[src/rtl/bsg_link_credit_tx_mux.sv]
// ---------------------------------------------------------------------------
// bsg_link_credit_tx_mux: credit-gated round-robin mux of core channels onto
// one registered link.                                         Rev 1.0
// ---------------------------------------------------------------------------
`default_nettype none

module bsg_link_credit_tx_mux #(
  parameter int width_p        = 16,
  parameter int num_chan_p     = 4,
  parameter int credit_depth_p = 8,
  parameter int token_batch_p  = 1
) (
  input  logic                                           core_clk_i,
  input  logic                                           core_reset_n_i,
  input  logic [num_chan_p*width_p-1:0]                  core_data_i,
  input  logic [num_chan_p-1:0]                          core_valid_i,
  output logic [num_chan_p-1:0]                          core_ready_o,
  input  logic [num_chan_p-1:0]                          token_i,
  output logic [width_p-1:0]                             link_data_r_o,
  output logic [((num_chan_p > 1) ? $clog2(num_chan_p) : 1)-1:0] link_chan_r_o,
  output logic                                           link_valid_r_o,
  output logic                                           credit_err_r_o
);

  localparam int c_chan_w = (num_chan_p > 1) ? $clog2(num_chan_p) : 1;
  localparam int c_cred_w = $clog2(credit_depth_p + 1);
  // One extra bit so credit + token batch can be compared against the depth
  localparam int c_sum_w  = c_cred_w + 1;
  localparam logic [c_sum_w-1:0]  c_depth_s   = c_sum_w'(credit_depth_p);
  localparam logic [c_sum_w-1:0]  c_batch_s   = c_sum_w'(token_batch_p);
  localparam logic [c_cred_w-1:0] c_depth_c   = c_cred_w'(credit_depth_p);
  localparam logic [c_chan_w-1:0] c_last_init = c_chan_w'(num_chan_p - 1);

  logic [num_chan_p-1:0] w_elig;
  logic [num_chan_p-1:0] w_ready;
  logic [num_chan_p-1:0] w_xfer;
  logic [num_chan_p-1:0] w_ovf;
  logic [c_chan_w-1:0]   w_grant;
  logic [c_chan_w-1:0]   w_sel;
  logic                  w_any;
  logic [c_chan_w-1:0]   r_last_grant;

  for (genvar c = 0; c < num_chan_p; c++) begin : g_chan
    logic [c_cred_w-1:0] r_credit;
    logic [c_sum_w-1:0]  w_sum;

    assign w_elig[c] = core_valid_i[c] & (r_credit != '0);

    always_comb begin
      w_sum = {1'b0, r_credit};
      if (token_i[c]) w_sum = w_sum + c_batch_s;
      if (w_xfer[c])  w_sum = w_sum - c_sum_w'(1);
    end

    assign w_ovf[c] = (w_sum > c_depth_s);

    always_ff @(posedge core_clk_i or negedge core_reset_n_i) begin
      if (!core_reset_n_i)  r_credit <= c_depth_c;
      else if (w_ovf[c])    r_credit <= c_depth_c;
      else                  r_credit <= w_sum[c_cred_w-1:0];
    end
  end

  // Search begins one past the last granted channel; first eligible wins
  always_comb begin
    w_any   = 1'b0;
    w_grant = r_last_grant;
    w_sel   = '0;
    for (int i = 1; i <= num_chan_p; i++) begin
      w_sel = c_chan_w'((int'(r_last_grant) + i) % num_chan_p);
      if (!w_any && w_elig[w_sel]) begin
        w_any   = 1'b1;
        w_grant = w_sel;
      end
    end
  end

  always_comb begin
    w_ready = '0;
    if (w_any && core_reset_n_i) w_ready[w_grant] = 1'b1;
  end

  assign core_ready_o = w_ready;
  assign w_xfer       = w_ready & core_valid_i;

  always_ff @(posedge core_clk_i or negedge core_reset_n_i) begin
    if (!core_reset_n_i) begin
      link_valid_r_o <= 1'b0;
      link_data_r_o  <= '0;
      link_chan_r_o  <= '0;
      credit_err_r_o <= 1'b0;
      r_last_grant   <= c_last_init;
    end else begin
      link_valid_r_o <= |w_xfer;
      if (|w_xfer) begin
        link_data_r_o <= core_data_i[w_grant*width_p +: width_p];
        link_chan_r_o <= w_grant;
        r_last_grant  <= w_grant;
      end
      if (|w_ovf) credit_err_r_o <= 1'b1;
    end
  end

endmodule

`default_nettype wire
[config.mk]
export PLATFORM = asap7
export DESIGN_NAME = bsg_link_credit_tx_mux
export DESIGN_NICKNAME = d
export VERILOG_FILES = /design/src/rtl/bsg_link_credit_tx_mux.sv
export SDC_FILE = /design/constraint.sdc
export NUM_CORES = 1
export LEC_CHECK = 0
export ABC_AREA = 0
export ABC_CLOCK_PERIOD_IN_PS = 390
export BUFFER_PORTS_ARGS = -buffer_cell BUFx2_ASAP7_75t_R
export CAP_MARGIN = 30
export CORE_MARGIN = 2
export CORE_UTILIZATION = 36
export CORNER = BC
export DETAILED_ROUTE_END_ITERATION = 10
export GPL_TIMING_DRIVEN = 0
export PLACE_DENSITY = 0.72
export SYNTH_ARGS = -nofsm -noshare
export SYNTH_HDL_FRONTEND = slang
export SYNTH_SLANG_ARGS = --single-unit
export TNS_END_PERCENT = 100
[constraint.sdc]
# times in ps, capacitances in fF
create_clock -name core_clk_i -period 390 [get_ports core_clk_i]
set_input_delay 117 -clock core_clk_i [delete_from_list [all_inputs] [get_ports core_clk_i]]
set_output_delay 117 -clock core_clk_i [all_outputs]
set_load 0.5 [all_outputs]
==> metrics.cfg, run 1 <==
[synth]
ys_warn_count = 1
synthDistinctLibCells = 40
synth-simple-area-share = 0.239
synth_compound_area_frac = 0.312
synth_comb_area_leader = compound AO/OA/AOI/OAI gates
syn_area_per_cell_um2 = 0.134
ys_seq_elements = 38
synth-xor-area-share = 0.0320
netlist_instances = 336
ys_seq_area_frac = 0.319
syn_area_um2 = 45.1
synthAdderAreaFrac = 0.00291

[global_route]
grtUsagem3 = 0.106
use_m4 = 0.0485
grt_pass1_vias = 3529
grt_use_m2 = 0.115
overflow = 0
grt_usage = 0.0588
gr-max-usage-layer = M2
grt_max_degree = 40
grt_pass1_wl_um = 1760

[run_status]
outcome = complete, no violations

[worst_setup_path]
path_buf_inv = 5
crit_required_ps = 273
cp-end-kind = output port
rr_worst_depth = 8
crit_top_cell = BUFx2
max_stage_delay_ps = 23
worstPathMaxFanout = 9
slowest_stage = OR3x1
path_class = in2out
crit_chain = BUFx2 -> INVx1 -> NOR3x2 -> OR3x1 -> BUFx3 -> AND5x1 -> BUFx6f -> BUFx2
crit_family = buffers and inverters
cp.arrival_ps = 266
critPathLaunchType = input port
cp.depth = 8

[drt]
detail_route.wl_per_cell_um = 2.03
drt-total-wl_um = 1140
viasPerCell = 6.65
dr.first_iter.drc_count = 84
ant_nets = 0
first_pass_iters = 4
drc = 0
num_vias = 3718

[sta]
holdWs_ps = 41.6
hold_viol = 0
slew_violations = 0
rsz0062_at_grt = no
fin_worst_skew_ps = 3.65
max_freq_ghz = 2.61
post-route-period-util = 0.981
min_period_ps = 383
worst_slack_ps = 7.22
setup_violations = 0
worstMarginPinSlew_ps = 66.8
max_slew_margin = 0.791

[finish]
final_cell_mix = 112 x BUFx2, 43 x AND3x1, 43 x AO21x1
layout_commonest_cell = BUFx2
utilization = 0.475
stdcell_area_um2 = 57.1
diodes = 0
nets = 552
layout-drive-gt1-share = 0.432
final_cells = 559
area_growth_pct = 26.5

[power]
power.leakage_nw = 29.6
power_density_nw_per_um2 = 20500
peakVddDrop_uv = 6220

[placement]
gp_congestion = 0.560
placed_area_um2 = 56.0
port_buffers = 95
pre_cts_ws_ps = -53.9
post-dp-hpwl_um = 928
placed_cells = 548

[clocking]
cts_tree = built
root_buffer = BUFx4
clock_latency_ps = 44
cts_buffer_depth = 2
cts_buffers = 5
cts_max_level = 2
clk_pin_slew_ps = 20
clock_sinks = 38

[min_path]
min-delay-path-class = reg2reg
min_path_cells = 1

[die]
ios = 98
initial_core_util = 0.376
rows = 40
die_height_um = 15.2
core_um2 = 120
dieArea_um2 = 231
die_x_um = 15.2

[run]
max-cap-violations = 0

[metal layers]
layer	vias to the layer above	wire (um)
M7	-	0
M6	0	0
M2	1973	385
M4	49	184
M3	239	497
M1	1457	-
M5	0	68
[area by class of cell]
cell class                      count  area (um^2)
Tap cell                           80         2.33
Timing Repair Buffer               98         7.23
Fill cell                         627         63.0
Clock inverter                      3        0.248
Buffer                             30         2.57
Inverter                           38         1.68
Clock buffer                        5        0.510
Tie cell                           38         1.66
Multi-Input combinational cell    229         26.5
Sequential cell                    38         14.4
[state kept, by name, indices dropped and copies added (netlist names)]
| register | count |
|---|---|
| g_chan.r_credit | 16 |
| link_data_r_o | 16 |
| link_chan_r_o | 2 |
| r_last_grant | 2 |
| credit_err_r_o | 1 |
| link_valid_r_o | 1 |
[synth_stat cells, drive strengths merged]
library cell | instances | share of area
AND4 | 11 | 0.025
AND3 | 43 | 0.083
OAI21 | 6 | 0.016
TIEHI | 1 | 0.00097
AOI211 | 1 | 0.0039
AO31 | 1 | 0.0052
NAND2 | 6 | 0.012
NAND3 | 3 | 0.011
OA21 | 4 | 0.0090
NOR2 | 3 | 0.0058
XOR2 | 3 | 0.011
AO211 | 11 | 0.057
MAJ | 1 | 0.0029
OR5 | 2 | 0.0052
AND2 | 19 | 0.038
DFFASRHQN | 38 | 0.32
AOI21 | 7 | 0.018
OAI22 | 6 | 0.019
AOI221 | 4 | 0.018
XNOR2 | 6 | 0.021
AND5 | 2 | 0.0090
OA221 | 3 | 0.016
AO22 | 3 | 0.0087
AO21 | 44 | 0.085
OA22 | 2 | 0.0065
OR3 | 7 | 0.014
AO221 | 6 | 0.019
OR4 | 5 | 0.011
INV | 38 | 0.037
NOR3 | 4 | 0.017
OA211 | 12 | 0.031
OR2 | 4 | 0.0078
BUF | 30 | 0.057
[path summary, 6_finish.rpt]
kind,from,end,slack (ps)
max in group asynchronous,core_reset_n_i,r_last_grant[0],273
setup / recovery,core_valid_i[1],core_ready_o[0],7
hold reg to reg,link_chan_r_o[0],link_chan_r_o[0],42
setup reg to reg,g_chan[0].r_credit[3],link_data_r_o[5],114
hold / removal,link_chan_r_o[0],link_chan_r_o[0],42
min in group asynchronous,core_reset_n_i,g_chan[2].r_credit[2],80
[stage by stage]
stage,total power (W),setup TNS (ps)
final,0.00117,0
after global placement,0.00107,-114
after detailed placement,0.00108,-117
after CTS,0.00117,0
after floorplan,0.000944,0
after global routing,0.00122,0
[kinds of logic (layout without fill, tap and decap cells)]
logic type / count (synthesis) / count (layout)
AOI/OAI and AO/OA: 110 / 110
and+or+nand+nor: 109 / 109
buffers and inverters: 68 / 174
DFF: 38 / 38
xor gates and xnor gates: 9 / 9
adders and majority gates: 1 / 1
other: 1 / 38
[worst reg2reg max path, stage delays in order, from the launching register on]
cell and delay, ps:
DFFASRHQNx1 60, AND4x1 39, OAI22x1 16, OA221x2 41, NAND2x1 22, BUFx2 30
AO211x2 24, OA211x2 19, AO21x1 12
[timing repair]
action	in CTS	in global routing
setup endpoints to repair	4	2
setup buffers	1	2
resized for setup	3	3
hold buffers	0	0
pin swaps	0	1
[power breakdown]
part / switching, W / internal, W
clock: 0.0000546 / 0.0000354
sequential: 0.0000365 / 0.000231
combinational: 0.000399 / 0.000417
(Power assumes the default switching activity.)
==> run 2, diff against run 1 <==
--- a/config.mk
+++ b/config.mk
@@ -13,7 +13,6 @@
 export CORE_UTILIZATION = 36
 export CORNER = BC
 export DETAILED_ROUTE_END_ITERATION = 10
-export GPL_TIMING_DRIVEN = 0
 export PLACE_DENSITY = 0.72
 export SYNTH_ARGS = -nofsm -noshare
 export SYNTH_HDL_FRONTEND = slang
==> run 2 against run 1 <==
Compared with the run above: clock-buffer cell count is 2 higher; clock skew is 0.87 ps lower; worst hold slack better by 0.72 ps; routed wire length is 0.97% lower; register-to-register slack worse by 22 ps; via count is 1.6% lower; cell count is 3.2% lower; critical path type unchanged; critical endpoint unchanged; largest cell class unchanged.
==> metrics.cfg, run 2 (synthesis results as in run 1) <==
[run_status]
outcome = complete, no violations  ; unchanged

[finish]
area_growth_pct = 23.5  ; was 26.5%
fillers = 615  ; was 627
layout_commonest_cell = BUFx2  ; unchanged
layout-drive-gt1-share = 0.406  ; was 0.432
seq_area_um2 = 14.4  ; unchanged
diodes = 0  ; unchanged
nets = 534  ; was 552
reg.largest.list = g_chan.r_credit (16), link_data_r_o (16)  ; unchanged
multiInputGateArea_um2 = 26.4  ; was 26.5 um^2
final_cell_mix = 97 x BUFx2, 44 x AO21x1, 43 x AND3x1  ; was 112 x BUFx2, 43 x AND3x1, 43 x AO21x1

[die]
die_x_um = 15.2  ; unchanged
rows = 40  ; unchanged
ios = 98  ; unchanged
initial_core_util = 0.376  ; unchanged
die_height_um = 15.2  ; unchanged
dieArea_um2 = 231  ; unchanged
core_um2 = 120  ; unchanged

[power]
peakVddDrop_uv = 10400  ; was 6220 uV
power_density_nw_per_um2 = 20700  ; was 20,500 nW/um^2
total_power_w = 0.00116  ; was 0.00117 W
power.leakage_nw = 28.1  ; was 29.6 nW

[global_route]
grt_pass1_wl_um = 1750  ; was 1760 um
grt_max_degree = 39  ; was 40
grt_pass1_vias = 3433  ; was 3,529
grt_usage = 0.0578  ; was 0.0588
overflow = 0  ; unchanged

[drt]
first_pass_iters = 4  ; unchanged
drc = 0  ; unchanged
dr.first_iter.drc_count = 167  ; was 84
wl_m3_um = 500  ; was 497 um
wl_m4_um = 182  ; was 184 um
num_vias = 3657  ; was 3,718
drt-total-wl_um = 1120  ; was 1140 um
detail_route.wl_per_cell_um = 2.08  ; was 2.03 um
viasPerCell = 6.76  ; was 6.65
ant_nets = 0  ; unchanged
wl_m2_um = 399  ; was 385 um

[worst_setup_path]
critPathLaunchType = input port  ; unchanged
path_class = in2out  ; unchanged
worstPathMaxFanout = 4  ; was 9
cp.arrival_ps = 253  ; was 266 ps
cp-end-kind = output port  ; unchanged
rr_worst_depth = 9  ; was 8
crit_required_ps = 273  ; about the same
r2r_start = g_chan[0].r_credit[0]  ; was g_chan[0].r_credit[3]
r2r_slack_ps = 92  ; was 114 ps
r2r-end = link_data_r_o[2]  ; was link_data_r_o[5]

[clocking]
cts_max_level = 2  ; unchanged
clock_latency_ps = 42  ; was 44 ps
postCtsResizedCells = 0  ; was 3
cts_buffer_depth = 2  ; unchanged
root_buffer = BUFx4  ; unchanged
cts_buffers = 5  ; unchanged
clock_sinks = 38  ; unchanged
post-cts-setup-buffer-count = 0  ; was 1
clk_pin_slew_ps = 18  ; was 20 ps
hold_buffers = 0  ; unchanged
cts_tree = built  ; unchanged

[sta]
finalSetupTns_ps = 0  ; unchanged
setup_violations = 0  ; unchanged
hold_viol = 0  ; unchanged
worstMarginPinSlew_ps = 97.9  ; was 66.8 ps
slew_violations = 0  ; unchanged
min_period_ps = 370  ; was 383 ps
rsz0062_at_grt = no  ; unchanged
max_freq_ghz = 2.71  ; was 2.61 GHz
fin_worst_skew_ps = 2.78  ; was 3.65 ps
post-route-period-util = 0.948  ; was 0.981
max_slew_margin = 0.694  ; was 0.791
holdWs_ps = 42.3  ; was 41.6 ps

[min_path]
min_to = link_chan_r_o[0]  ; unchanged
min_path_cells = 1  ; unchanged
min-delay-path-class = reg2reg  ; unchanged
worstHoldStart = link_chan_r_o[0]  ; unchanged

[run]
max-cap-violations = 0  ; unchanged

[placement]
port_buffers = 97  ; was 95
post-dp-hpwl_um = 919  ; was 928 um
gp_congestion = 0.573  ; was 0.560

## run 2: cell count changes in the layout (fill, tap and decap cells not counted), sizes merged
cell  delta
BUF     -16
INV      -2
## run 2: worst max path at each step
stage / startpoint / endpoint / depth (start not counted)
after CTS: core_valid_i[1] / core_ready_o[0] / 7
final: core_valid_i[1] / core_ready_o[0] / 7
after floorplan: core_valid_i[1] / core_ready_o[0] / 6
after detailed placement: core_valid_i[1] / core_ready_o[0] / 7
after global routing: core_valid_i[1] / core_ready_o[0] / 7
after global placement: core_valid_i[1] / core_ready_o[2] / 6
## run 2: critical path: stages
cell,delay [ps]
BUFx2,10
INVx1,18
OAI22x1,19
OAI21x1,17
INVx1,17
AND5x1,35
BUFx2,17
## run 2: routing by layer
layer,GRT usage,up-vias,part of all wire
M6,0,0,0
M7,0,-,0
M2,0.121,1962,0.35
M5,0.0146,0,0.038
M1,-,1421,-
M3,0.104,233,0.44
M4,0.0446,41,0.16
## run 2: final cells by class
class | count | share of cell area
Tie cell | 38 | 0.0298
Clock buffer | 7 | 0.0165
Clock inverter | 1 | 0.00157
Tap cell | 80 | 0.0419
Sequential cell | 38 | 0.259
Timing Repair Buffer | 110 | 0.147
Multi-Input combinational cell | 229 | 0.475
Inverter | 38 | 0.0298
## run 2: through the flow
step | util | std cells | setup slack, ps | instance area [um^2]
floorplan | - | 373 | 34.7 | 46.7
global placement | 0.455 | 533 | 25.3 | 54.7
detailed placement | 0.455 | 533 | 22.5 | 54.7
CTS | 0.464 | 541 | 21.7 | 55.7
global route | 0.464 | 541 | 16.4 | 55.7
finish | 0.464 | 541 | 20.4 | 55.7
## run 2: report_power, final
part	switching, W	internal [W]	total, W
Sequential	0.0000721	0.000231	0.000303
Clock	0.0000514	0.0000610	0.000112
Combinational	0.000355	0.000385	0.000740
